File: config.mk
export PLATFORM = asap7
export DESIGN_NAME = sort_ctrl_flat
export DESIGN_NICKNAME = d
export VERILOG_FILES = /design/src/rtl/sort_ctrl_if.sv /design/src/rtl/sort_ctrl.sv /design/src/flat_wrapper.sv
export SDC_FILE = /design/constraint.sdc
export NUM_CORES = 1
export LEC_CHECK = 0
export BUFFER_PORTS_ARGS = -buffer_cell BUFx2_ASAP7_75t_R
export CORE_ASPECT_RATIO = 0.75
export CORE_MARGIN = 1.5
export CORE_UTILIZATION = 30
export CORNER = BC
export DETAILED_ROUTE_END_ITERATION = 10
export GPL_ROUTABILITY_DRIVEN = 0
export SETUP_SLACK_MARGIN = 5.0
export SYNTH_ARGS = -nofsm -noshare
export SYNTH_HDL_FRONTEND = slang
export SYNTH_SLANG_ARGS = --single-unit
export TNS_END_PERCENT = 5
File: constraint.sdc
# times in ps, capacitances in fF
create_clock -name clk -period 570 [get_ports clk]
set_input_delay 57 -clock clk [delete_from_list [all_inputs] [get_ports clk]]
set_output_delay 57 -clock clk [all_outputs]
set_load 2 [all_outputs]
File: src/rtl/sort_ctrl_if.sv
// Load/drain stream bundle for sort_ctrl: valid/ready on both sides, out_last marks batch end.
interface sort_ctrl_if;
    logic       in_valid;
    logic       in_ready;
    logic [7:0] in_data;
    logic       out_valid;
    logic       out_ready;
    logic [7:0] out_data;
    logic       out_last;

    modport master (
        output in_valid, in_data, out_ready,
        input  in_ready, out_valid, out_data, out_last
    );

    modport slave (
        input  in_valid, in_data, out_ready,
        output in_ready, out_valid, out_data, out_last
    );
endinterface

File: src/rtl/sort_ctrl.sv
// Batch bubble sorter: load DEPTH signed bytes, sort one compare/cycle, drain ascending; in stalls in SORT/DRAIN, out holds under out_ready=0.
// Latency DEPTH*(DEPTH-1)/2 sort cycles; define SORT_EARLY_EXIT_EN to stop after the first swap-free pass.
module sort_ctrl #(
    parameter int DEPTH = 8
) (
    input  logic        clk,
    input  logic        rst_n,
    sort_ctrl_if.slave  bus,
    output logic        busy,
    output logic [7:0]  sort_cycles
);

    localparam int IW = (DEPTH > 2) ? $clog2(DEPTH) : 1;
    localparam logic [IW-1:0] LAST_IDX  = IW'(DEPTH - 1);
    localparam logic [IW-1:0] LAST_PASS = IW'(DEPTH - 2);

    typedef enum logic [1:0] {
        LOAD  = 2'd0,
        SORT  = 2'd1,
        DRAIN = 2'd2
    } state_t;

    state_t state, state_nxt;

    logic signed [7:0] entry [DEPTH];
    logic [IW-1:0]     wr_idx;
    logic [IW-1:0]     rd_idx;
    logic [IW-1:0]     cmp_idx;
    logic [IW-1:0]     pass_idx;
    logic              pass_swapped;

    logic              in_rdy;
    logic              out_vld;
    logic              out_lst;
    logic              in_fire;
    logic              out_fire;
    logic              load_done;
    logic [IW-1:0]     cmp_nxt;
    logic signed [7:0] cmp_lo;
    logic signed [7:0] cmp_hi;
    logic              do_swap;
    logic              pass_end;
    logic              sort_done;

    assign cmp_nxt   = cmp_idx + 1'b1;
    assign cmp_lo    = entry[cmp_idx];
    assign cmp_hi    = entry[cmp_nxt];
    assign do_swap   = (state == SORT) && (cmp_hi < cmp_lo);
    assign pass_end  = (cmp_idx == (LAST_PASS - pass_idx));

`ifdef SORT_EARLY_EXIT_EN
    // A pass that moved nothing proves the batch is already ordered.
    assign sort_done = pass_end && ((pass_idx == LAST_PASS) || !(pass_swapped || do_swap));
`else
    assign sort_done = pass_end && (pass_idx == LAST_PASS);
`endif

    assign in_fire   = (state == LOAD) && bus.in_valid;
    assign out_fire  = (state == DRAIN) && bus.out_ready;
    assign load_done = in_fire && (wr_idx == LAST_IDX);

    always_ff @(posedge clk) begin
        if (!rst_n) begin
            state <= LOAD;
        end else begin
            state <= state_nxt;
        end
    end

    always_comb begin
        state_nxt = state;
        in_rdy    = 1'b0;
        out_vld   = 1'b0;
        out_lst   = 1'b0;
        busy      = 1'b0;
        case (state)
            LOAD: begin
                in_rdy = 1'b1;
                if (load_done) begin
                    state_nxt = SORT;
                end
            end
            SORT: begin
                busy = 1'b1;
                if (sort_done) begin
                    state_nxt = DRAIN;
                end
            end
            DRAIN: begin
                out_vld = 1'b1;
                out_lst = (rd_idx == LAST_IDX);
                if (bus.out_ready && out_lst) begin
                    state_nxt = LOAD;
                end
            end
            default: begin
                state_nxt = LOAD;
            end
        endcase
    end

    assign bus.in_ready  = in_rdy;
    assign bus.out_valid = out_vld;
    assign bus.out_last  = out_lst;
    // Entries are frozen during DRAIN, so a stalled output stays stable for free.
    assign bus.out_data  = entry[rd_idx];

    always_ff @(posedge clk) begin
        if (!rst_n) begin
            for (int k = 0; k < DEPTH; k++) begin
                entry[k] <= 8'sh00;
            end
            wr_idx       <= '0;
            rd_idx       <= '0;
            cmp_idx      <= '0;
            pass_idx     <= '0;
            pass_swapped <= 1'b0;
            sort_cycles  <= 8'd0;
        end else begin
            if (in_fire) begin
                entry[wr_idx] <= $signed(bus.in_data);
                wr_idx        <= (wr_idx == LAST_IDX) ? '0 : wr_idx + 1'b1;
            end

            if (load_done) begin
                sort_cycles  <= 8'd0;
                cmp_idx      <= '0;
                pass_idx     <= '0;
                pass_swapped <= 1'b0;
            end

            if (state == SORT) begin
                sort_cycles <= sort_cycles + 8'd1;
                if (do_swap) begin
                    entry[cmp_idx] <= cmp_hi;
                    entry[cmp_nxt] <= cmp_lo;
                end
                if (pass_end) begin
                    cmp_idx      <= '0;
                    pass_idx     <= pass_idx + 1'b1;
                    pass_swapped <= 1'b0;
                end else begin
                    cmp_idx      <= cmp_nxt;
                    pass_swapped <= pass_swapped | do_swap;
                end
            end

            if (out_fire) begin
                rd_idx <= (rd_idx == LAST_IDX) ? '0 : rd_idx + 1'b1;
            end
        end
    end

endmodule
File: src/flat_wrapper.sv
// flat-port wrapper written by rule: the top's interface ports become plain ports
module sort_ctrl_flat 
#(
    parameter int DEPTH = 8
)
  (clk, rst_n, busy, sort_cycles, bus_in_valid, bus_in_data, bus_out_ready, bus_in_ready, bus_out_valid, bus_out_data, bus_out_last);
  sort_ctrl_if bus_i ();
  input  logic clk;
  input  logic rst_n;
  output logic busy;
  output logic [7:0] sort_cycles;
  input wire logic [$bits(bus_i.in_valid)-1:0] bus_in_valid;
  input wire logic [$bits(bus_i.in_data)-1:0] bus_in_data;
  input wire logic [$bits(bus_i.out_ready)-1:0] bus_out_ready;
  output wire logic [$bits(bus_i.in_ready)-1:0] bus_in_ready;
  output wire logic [$bits(bus_i.out_valid)-1:0] bus_out_valid;
  output wire logic [$bits(bus_i.out_data)-1:0] bus_out_data;
  output wire logic [$bits(bus_i.out_last)-1:0] bus_out_last;
  assign bus_i.in_valid = bus_in_valid;
  assign bus_i.in_data = bus_in_data;
  assign bus_i.out_ready = bus_out_ready;
  assign bus_in_ready = bus_i.in_ready;
  assign bus_out_valid = bus_i.out_valid;
  assign bus_out_data = bus_i.out_data;
  assign bus_out_last = bus_i.out_last;
  sort_ctrl #(.DEPTH(DEPTH)) u_core (.clk(clk), .rst_n(rst_n), .bus(bus_i), .busy(busy), .sort_cycles(sort_cycles));
endmodule
==> results.md, run 1 <==
* Status: finished clean
* Max_cap viols at 0
* Hold Crit Class: primary input to flop
* Vias at 8,121
* First-pass GRT wire length at 4.07 mm
* M2 Wirelength at 1.13 mm
* Top cells by count, synth: NAND2x1 (105), INVx1 (98), DFFHQNx1 (92), OA211x2 (75), AO21x1 (54)
* Crit path top cell by count: OA211x2
* Worst vdd ir at 0.00244 V
* Mapped Cells at 784
* Post-synth cell types at 41
* Starting DRT DRC Count at 295
* Slew Limit Fails at 0
* Ys flop type: DFFHQNx1
* Max_slew headroom at 41.9%
* Worst hold margin at 42.5 ps
* H-tree levels at 3
* Fin nets at 797
* CTS sink count at 92
* Post-CTS Setup Bufs at 0
* Worst-path fanout max at 21
* Filler cell count at 1,420
* Layout cell share with drive strength beyond 1 at 35.3%
* Async SR Flop Fraction at 0%
* Mean Syn Cell Area at 0.121 um^2
* Worst path max stage delay at 73 ps
* CTS tree: built
* Worst-Skew Late Latency at 53 ps
* Clock buffer depth at 2
* Leakage power at 69.7 nW
* Syn_nets at 796
* Initial core utilization at 30.6%
* Synthesized flop and latch total at 92
* Largest net degree at the start of global routing at 54
* I/O Buffers at 31
* Number of CTS-inserted buffers at 9
* RSZ-0062 raised after global routing: no
* Worst path required time at 614 ps
* CTS root buf: BUFx4
* Critical path arrival at 495 ps
* Hpwl dp at 2.07 mm
* GRT overflow at 0
* Die area at 433 um^2
* Final routed DRC violation total at 0
* Chip height at 18.4 um
* Routed Antenna Nets at 0
* FP Rows at 56
* Antenna cells at 0
* Vias per cell at 9.00
* Ranking of synthesized cells by area: DFFHQNx1 (28%), NAND2x1 (9.7%), OA211x2 (9.2%), AO222x2 (8.7%), AO21x1 (5.0%)
* Register clock-pin slew on the reported worst setup and hold paths at 23 ps
* GR Util All Layers at 7.60%
* Worst path cell trace: INVx1 -> OA211x2 -> AO21x1 -> OA21x2 -> OA211x2 -> AO221x1 -> OR4x2 -> NAND2x2 -> AND3x1 -> AO222x2
* Synth Warn # at 1
* WL final at 2.87 mm
* Vias in the first global route at 6,587
* Core Box Area at 309 um^2
* Post-Syn Area at 94.8 um^2
* Die width at 23.5 um
* Max Clock Freq at 2.22 GHz
* Area leader, netlist: DFFHQNx1
* Area delta synth->final at 5.14%
* Total length of routed M3 wires at 1.16 mm
* Crit Path Class: flop to flop
* Top-count cell post-synth: NAND2x1
* Pwr Density at 5470 nW/um^2
* Period utilisation layout at 79.1%
* Minimum clock period at 451 ps
* Max stage delay cell, worst path: DFFHQNx1
* IO Pins at 32
* Final Hold Fails at 0
* Sequential cell area fraction in the yosys report at 28.3%
* Startpoint types: flop
* Setup TNS at 0 ps
* Endpoint type of the worst setup path: flop
* Clk_skew at 4.64 ps
* M4 wire length at 510 um
* Detailed-route wire length per cell at 3.18 um
* Post-CTS Hold Fix Bufs at 0
* Resize count post-CTS at 0
* First-pass DRT Iterations at 5
* Yosys top cell area share at 28.3%
* # setup viols final at 0
* Slew @ Worst Pin at 186 ps
layout by cell type (no fill, tap or decap), types with 4 or more instances in the layout:
master and instances:
NOR2x1 31, AND3x1 29, XNOR2x2 6, BUFx4 9, OA21x2 24, BUFx2 31
AO21x1 54, AOI21x1 4, AO222x2 47, AND4x1 12, OA211x2 75, AND5x1 7
OR3x1 45, DFFHQNx1 91, BUFx3 7, AO21x2 7, NAND2x1 105, AND2x2 39
AO211x2 7, AND4x2 5, AO32x1 5, AO221x1 14, INVx1 98
kinds of logic (layout without fill, tap and decap cells):
logic type	after synthesis	in the layout	share of synthesized area (%)
simple gates	286	286	27.4
xor+xnor	8	8	1.35
compound gates	249	249	33.3
fa+ha+maj	2	2	0.277
flops	92	92	28.3
buf+inv	147	153	9.36
path summary, 6_finish.rpt:
path / to / from / cells past startpoint / slack [ps]
hold reg to reg: u_core.sort_cycles[6]$_SDFFE_PN0P_ / u_core.sort_cycles[6]$_SDFFE_PN0P_ / 2 / 49
hold / removal: u_core.entry[5][1]$_DFFE_PP_ / bus_in_data[1] / 4 / 43
setup / recovery: u_core.entry[2][6]$_DFFE_PP_ / u_core.cmp_idx[0]$_SDFFE_PN0P_ / 10 / 119
setup reg to reg: u_core.entry[2][6]$_DFFE_PP_ / u_core.cmp_idx[0]$_SDFFE_PN0P_ / 10 / 119
worst max-delay path: cells and delay by family, from the launching register on:
| family | cells | cell delay [ps] |
|---|---|---|
| compound gates | 6 | 161 |
| buf+inv | 1 | 54 |
| flops | 1 | 73 |
| simple gates | 3 | 143 |
flip-flops by register name, indices dropped and copies added, names as in the netlist, named ones only:
register,count
u_core.entry,64
u_core.cmp_idx,3
u_core.sort_cycles,8
u_core.pass_idx,3
u_core.state,2
u_core.wr_idx,3
u_core.rd_idx,3
per-stage QoR:
stage | cells | area, um^2 | setup slack [ps] | power, mW | utilization, %
after floorplan | 784 | 94.8 | 239 | 0.316 | -
after global placement | 886 | 96.4 | 130 | 0.331 | 31.2
after detailed placement | 886 | 96.4 | 126 | 0.330 | 31.2
after CTS | 902 | 99.6 | 127 | 0.544 | 32.2
after global routing | 902 | 99.6 | 110 | 0.554 | 32.2
final | 902 | 99.6 | 119 | 0.545 | 32.2
per-layer routing:
metal | vias to the layer above | global-route usage (%) | part of all wire (%)
M4 | 77 | 3.55 | 18
M1 | 2876 | - | -
M6 | 0 | 0 | 0.21
M5 | 6 | 1.35 | 2.0
M3 | 813 | 12.4 | 40
M2 | 4349 | 20.2 | 39
M7 | - | 0 | 0
area by class of cell:
type | count | area (um^2) | share of cell area [%]
Inverter | 99 | 4.36 | 4.38
Clock inverter | 2 | 0.642 | 0.644
Clock buffer | 14 | 2.58 | 2.59
Tap cell | 112 | 3.27 | 3.28
Sequential cell | 92 | 26.8 | 26.9
Timing Repair Buffer | 38 | 2.87 | 2.88
Multi-Input combinational cell | 545 | 59.1 | 59.3
report_power, final:
part / switching (mW) / total, mW / leakage [nW] / internal [mW]
combinational: 0.0357 / 0.0677 / 52.0 / 0.0319
clock: 0.0962 / 0.223 / 2.56 / 0.127
sequential: 0.00582 / 0.254 / 15.2 / 0.248
total: 0.138 / 0.545 / 69.7 / 0.407
Power figures use the tool's default switching activity.
==> run 2: changes to the inputs <==
Settings changed: ABC_AREA set to 1.
Clock period 570 ps to 450 ps, I/O delays scaled along.
==> run 2 against run 1 <==
Net effect: utilization grew 0.37 points; die area is 21% higher; routed wire length increased by 17%; global-route usage is 0.064 points higher; count of clock-buffer cells in the layout is the same; combinational power is 70% higher; clock power grew 30%; final area up 28%.
==> results.md, run 2 <==
* Die area at 525 um^2 (+21%)
* Area leader, netlist: DFFHQNx1
* Clk_skew at 3.99 ps (-0.652 ps)
* Mean Syn Cell Area at 0.109 um^2 (-10%)
* Top cells by count, synth: NAND2x1 (255), NOR2x1 (163), INVx1 (124), AO21x1 (118), AOI21x1 (116)
* Starting DRT DRC Count at 118 (-60%)
* Async SR Flop Fraction at 0% (unchanged)
* Final routed DRC violation total at 0 (unchanged)
* M2 usage at 19.1% (-1.1 points)
* Max Clock Freq at 2.30 GHz (+3.5%)
* Vias per cell at 7.61 (-15%)
* Hpwl dp at 2.36 mm (+14%)
* Routed Antenna Nets at 0 (unchanged)
* First-pass DRT Iterations at 4 (-1)
* Critical path arrival at 471 ps (-25 ps)
* I/O Buffers at 31 (unchanged)
* Number of CTS-inserted buffers at 9 (unchanged)
* Minimum clock period at 436 ps (-15.4 ps)
* IO Pins at 32 (unchanged)
* Largest net degree at the start of global routing at 42 (-22%)
* GR Util All Layers at 7.66% (+0.064 points)
* Core Box Area at 390 um^2 (+26%)
* Biggest registers after layout: u_core.entry x64, u_core.sort_cycles x8
* Synthesized flop and latch total at 92 (unchanged)
* # setup viols final at 0 (unchanged)
* Sequential cell area at 26.8 um^2 (unchanged)
* Worst hold margin at 27.6 ps (-14.9 ps)
* Status: finished clean
* Max_slew headroom at 62.2% (+20 points)
* GRT overflow at 0 (unchanged)
* Chip height at 20.2 um (+10%)
* Die width at 26.0 um (+10%)
* Yosys top cell area share at 22.6% (-5.7 points)
* Worst-Skew Late Latency at 45 ps (-8 ps)
* Global-route M4 utilization at 2.64% (-0.91 points)
* Slew Limit Fails at 0 (unchanged)
* Syn_nets at 1,105 (+39%)
* Post-Syn Area at 119 um^2 (+25%)
* Worst vdd ir at 0.00301 V (+23%)
* Synth Warn # at 1 (unchanged)
* Fin nets at 1,134 (+42%)
* Register clock-pin slew on the reported worst setup and hold paths at 15 ps (-8 ps)
* Most common cell after layout, fill and taps aside: NAND2x1
* M3 Usage GRT at 14.3% (+1.9 points)
* WL final at 3.36 mm (+17%)
* Hold Crit Class: primary input to flop
* Pwr Density at 5710 nW/um^2 (+4.4%)
* Antenna cells at 0 (unchanged)
* Sequential cell area fraction in the yosys report at 22.6% (-5.7 points)
* H-tree levels at 3 (unchanged)
* First-pass GRT wire length at 4.90 mm (+20%)
* CTS sink count at 92 (unchanged)
* Ys flop type: DFFHQNx1
* Final Hold Fails at 0 (unchanged)
* Worst-path fanout max at 41 (+95%)
* Initial core utilization at 30.4% (-0.23 points)
* Number of flip-flops under the largest register name at 64 (unchanged)
* Multi-input gate area at 82.0 um^2 (+39%)
* Detailed-route wire length per cell at 2.68 um (-16%)
* Layout cell share with drive strength beyond 1 at 15.3% (-20 points)
* Leakage power at 84.7 nW (+21%)
* Vias at 9,537 (+17%)
* Top-count cell post-synth: NAND2x1
* Post-synth cell types at 34 (-17%)
* Area delta synth->final at 7.15%
* Gr busiest metal: M2
* Ranking of synthesized cells by area: DFFHQNx1 (23%), NAND2x1 (19%), NOR2x1 (12%), AOI21x1 (11%), AO21x1 (8.7%)
* Setup TNS at 0 ps (unchanged)
* Filler cell count at 1,862 (+31%)
* Most frequent cells in the layout: NAND2x1 (255), NOR2x1 (155), INVx1 (122)
* Vias in the first global route at 8,157 (+24%)
* CTS tree: built
* Clock buffer depth at 2 (unchanged)
* Mapped Cells at 1,093 (+39%)
* Worst path required time at 485 ps (-129 ps)
* CTS root buf: BUFx8
* Slew @ Worst Pin at 121 ps (-64.8 ps)
* Startpoint types: flop
* Endpoint type of the worst setup path: flop
* Max_cap viols at 0 (unchanged)
* Top reg by flops: u_core.entry
* Post-CTS Hold Fix Bufs at 0 (unchanged)
* FP Rows at 63 (+13%)
* Period utilisation layout at 96.8% (+18 points)
* Crit Path Class: flop to flop
* RSZ-0062 raised after global routing: yes
==> run 2: cell count changes after synthesis, moves of 19 or more <==
cell | previous run | this run
AND2x2 | 39 | 20
AO21x1 | 54 | 118
AO222x2 | 47 | 0
AOI21x1 | 4 | 116
INVx1 | 98 | 124
NAND2x1 | 105 | 255
NOR2x1 | 31 | 163
OA211x2 | 75 | 10
OAI21x1 | 2 | 40
OR3x1 | 45 | 0
==> run 2: what timing repair did <==
item                       in CTS  in global routing
cloned                          0                  0
setup endpoints to repair       1                 64
setup buffers                   0                 13
gates resized for setup         0                 11
pin swaps                       1                  1
==> run 2: area by class of cell <==
type	count	area share (%)
multi-input cells	824	64.5
flip-flops and latches	92	21.1
repair buffers	67	4.67
inverters	128	4.50
well taps	126	2.89
clock buffers	14	2.13
clock inverters	2	0.172
==> run 2: kinds of logic after synthesis <==
| group | Yosys count | share of synthesized area (%) |
|---|---|---|
| simple gates | 497 | 39.0 |
| compound gates | 319 | 28.7 |
| xor+xnor | 8 | 1.09 |
| buf+inv | 177 | 8.64 |
| flops | 92 | 22.6 |
==> run 2: report_power, final <==
part / internal [mW] / total [mW] / switching (mW)
logic: 0.0397 / 0.115 / 0.0753
registers: 0.316 / 0.322 / 0.00635
clock network: 0.164 / 0.289 / 0.124
==> run 2: critical path, stage by stage (launching register included) <==
cell	delay, ps
DFFHQNx1	48
BUFx6f	29
NAND2x1	26
AOI21x1	15
INVx1	11
AOI21x1	11
NOR2x2	22
NOR2x1	16
NAND2x1	11
AOI21x1	9
OAI21x1	14
AOI21x1	9
OAI21x1	12
BUFx3	27
NOR2x2	24
NAND2x2	31
NAND2x1	12
AOI21x1	41
NAND2x1	13
NAND2x1	13
==> run 2: per-layer routing <==
layer	wire [um]	share of wire, %
M2	1380	41
M3	1520	45
M4	416	12
M5	53	1.6
M6	0	0
M7	0	0
==> run 2: worst paths after layout <==
path	startpoint	to	slack, ps	cells past startpoint
worst min register to register	u_core.sort_cycles[7]$_SDFFE_PN0P_	u_core.sort_cycles[7]$_SDFFE_PN0P_	43	1
worst min-delay path	bus_in_valid	u_core.wr_idx[0]$_SDFFE_PN0P_	28	3
worst max register to register	flop	u_core.entry[1][3]$_DFFE_PP_	14	19
worst max-delay path	flop	u_core.entry[1][3]$_DFFE_PP_	14	19
==> run 2: through the flow <==
step | cell area [um^2] | std cells | power, mW | setup slack (ps) | util, %
after floorplan | 119 | 1093 | 0.425 | 61.6 | -
after global placement | 122 | 1224 | 0.443 | 7.38 | 31.3
after detailed placement | 122 | 1224 | 0.443 | 4.61 | 31.3
after CTS | 125 | 1240 | 0.721 | 6.22 | 32.1
after global routing | 127 | 1253 | 0.740 | 3.77 | 32.6
final | 127 | 1253 | 0.726 | 14.3 | 32.6
==> run 3: changes to the inputs <==
Settings changed: RECOVER_POWER set to 100.
==> run 3 against run 2 <==
Net effect: non-clock buffer count unchanged; first-iteration DRC count down 8.5%; register-to-register slack worse by 2 ps; clock power about the same; utilization about the same; final area down 0.13%; die area unchanged.
==> results.md, run 3 (same netlist as run 2, synthesis figures left out) <==
* Max Clock Freq at 2.29 GHz (-0.38%)
* Total length of routed M3 wires at 1.52 mm (+0.40%)
* GRT overflow at 0 (unchanged)
* Vias at 9,536 (-0.010%)
* Most common cell after layout, fill and taps aside: NAND2x1
* Endpoint type of the worst setup path: flop
* Max_cap viols at 0 (unchanged)
* Chip height at 20.2 um (unchanged)
* Hold Crit Class: primary input to flop
* Post-Layout Cell Count at 1,253 (unchanged)
* I/O Buffers at 31 (unchanged)
* Worst vdd ir at 0.00301 V (+0.24%)
* Setup TNS at 0 ps (unchanged)
* IO Pins at 32 (unchanged)
* Largest net degree at the start of global routing at 42 (unchanged)
* Routed Antenna Nets at 0 (unchanged)
* # setup viols final at 0 (unchanged)
* CTS tree: built
* Startpoint types: flop
* Register clock-pin slew on the reported worst setup and hold paths at 15 ps (about the same)
* WL final at 3.36 mm (about the same)
* Slew Limit Fails at 0 (unchanged)
* Core Box Area at 390 um^2 (unchanged)
* Area delta synth->final at 7.02%
* Placed insts at 1,224 (unchanged)
* Final Hold Fails at 0 (unchanged)
* Slew @ Worst Pin at 126 ps (+4.78 ps)
* Period utilisation layout at 97.2% (+0.37 points)
* Clock buffer depth at 2 (unchanged)
* H-tree levels at 3 (unchanged)
* Post-CTS Hold Fix Bufs at 0 (unchanged)
* Most frequent cells in the layout: NAND2x1 (255), NOR2x1 (155), INVx1 (122)
* Layout cell share with drive strength beyond 1 at 15.3% (unchanged)
* Die width at 26.0 um (unchanged)
* Number of flip-flops under the largest register name at 64 (unchanged)
* CTS sink count at 92 (unchanged)
* First-pass GRT wire length at 4.90 mm (unchanged)
* Leakage power at 84.4 nW (-0.27%)
* Detailed-route wire length per cell at 2.68 um (about the same)
* CTS root buf: BUFx8
* Vias in the first global route at 8,157 (unchanged)
* M4 wire length at 397 um (-4.6%)
* Fin nets at 1,134 (unchanged)
* Max_slew headroom at 60.7% (-1.5 points)
* Worst-Skew Late Latency at 45 ps (about the same)
* PnR Total Power at 0.725 mW (about the same)
* Crit Path Class: flop to flop
* Initial core utilization at 30.4% (unchanged)
* M2 Wirelength at 1.39 mm (+0.73%)
* Hpwl dp at 2.36 mm (unchanged)
* Final routed DRC violation total at 0 (unchanged)
* Minimum clock period at 437 ps (+1.67 ps)
* FP Rows at 63 (unchanged)
* Biggest registers after layout: u_core.entry x64, u_core.sort_cycles x8
* Vias per cell at 7.61 (about the same)
* First-pass DRT Iterations at 4 (unchanged)
* Die area at 525 um^2 (unchanged)
* GR Util All Layers at 7.66% (unchanged)
* Starting DRT DRC Count at 108 (-8.5%)
* Top reg by flops: u_core.entry
* Number of CTS-inserted buffers at 9 (unchanged)
* Critical path arrival at 473 ps (+3 ps)
* RSZ-0062 raised after global routing: yes
* Status: finished clean
* Worst-path fanout max at 41 (unchanged)
* Pwr Density at 5710 nW/um^2 (about the same)
* Worst path required time at 486 ps (about the same)
* Clk_skew at 3.95 ps (-0.0357 ps)
* Antenna cells at 0 (unchanged)
==> run 3: cell types whose count changed in the layout (fill, tap and decap cells not counted) <==
cell    change
BUFx3       -1
BUFx6f      -2
BUFx2       +3
==> run 3: power breakdown <==
| group | switching, mW | total [mW] | internal (mW) | leakage (nW) |
|---|---|---|---|---|
| logic | 0.0753 | 0.114 | 0.0392 | 66.6 |
| registers | 0.00633 | 0.322 | 0.316 | 15.2 |
| clock network | 0.124 | 0.289 | 0.164 | 2.64 |
==> run 3: repair_timing <==
action | in CTS | in global routing
gates resized for setup | 0 | 11
setup buffers | 0 | 13
pin swaps | 1 | 1
gates cloned | 0 | 0
setup endpoints to repair | 1 | 64
==> run 3: path summary, 6_finish.rpt <==
path,startpoint,endpoint,slack (ps),cells past startpoint
worst max-delay path,flop,u_core.entry[6][7]$_DFFE_PP_,13,20
worst min register to register,u_core.sort_cycles[7]$_SDFFE_PN0P_,u_core.sort_cycles[7]$_SDFFE_PN0P_,43,1
worst max register to register,flop,u_core.entry[6][7]$_DFFE_PP_,13,20
worst min-delay path,bus_in_valid,u_core.wr_idx[0]$_SDFFE_PN0P_,28,3
==> run 3: per-layer routing <==
metal,track usage (%),vias to the layer above,part of all wire (%)
M1,-,3556,-
M7,0,-,0
M6,0,0,0
M4,2.64,71,12
M5,1.24,0,1.7
M2,19.1,5238,41
M3,14.3,671,45
==> run 3: worst max-delay path: stages, from the launching register on <==
cell and delay [ps]:
DFFHQNx1 48, BUFx6f 29, NAND2x1 26, AOI21x1 15, INVx1 11, AOI21x1 11
NOR2x2 22, NOR2x1 16, NAND2x1 11, AOI21x1 9, OAI21x1 14, AOI21x1 9
OAI21x1 12, BUFx3 28, NOR2x2 25, NAND2x2 33, NAND2x1 13, AOI21x1 11
BUFx2 29, NAND2x1 11, NAND2x1 11
==> run 3: layout make-up <==
cell class | count | area [um^2]
fillers | 1862 | 263
multi-input cells | 824 | 82.0
flip-flops and latches | 92 | 26.8
repair buffers | 67 | 5.77
inverters | 128 | 5.72
well taps | 126 | 3.67
clock buffers | 14 | 2.71
clock inverters | 2 | 0.219
==> run 3: per-stage QoR <==
stage	setup WS (ps)	instance area (um^2)	utilization, %	hold WS [ps]
floorplan	61.6	119	-	40.9
global placement	7.38	122	31.3	41.6
detailed placement	4.61	122	31.3	42.2
CTS	6.22	125	32.1	25.6
global route	2.53	127	32.5	26.5
finish	12.6	127	32.5	28.0
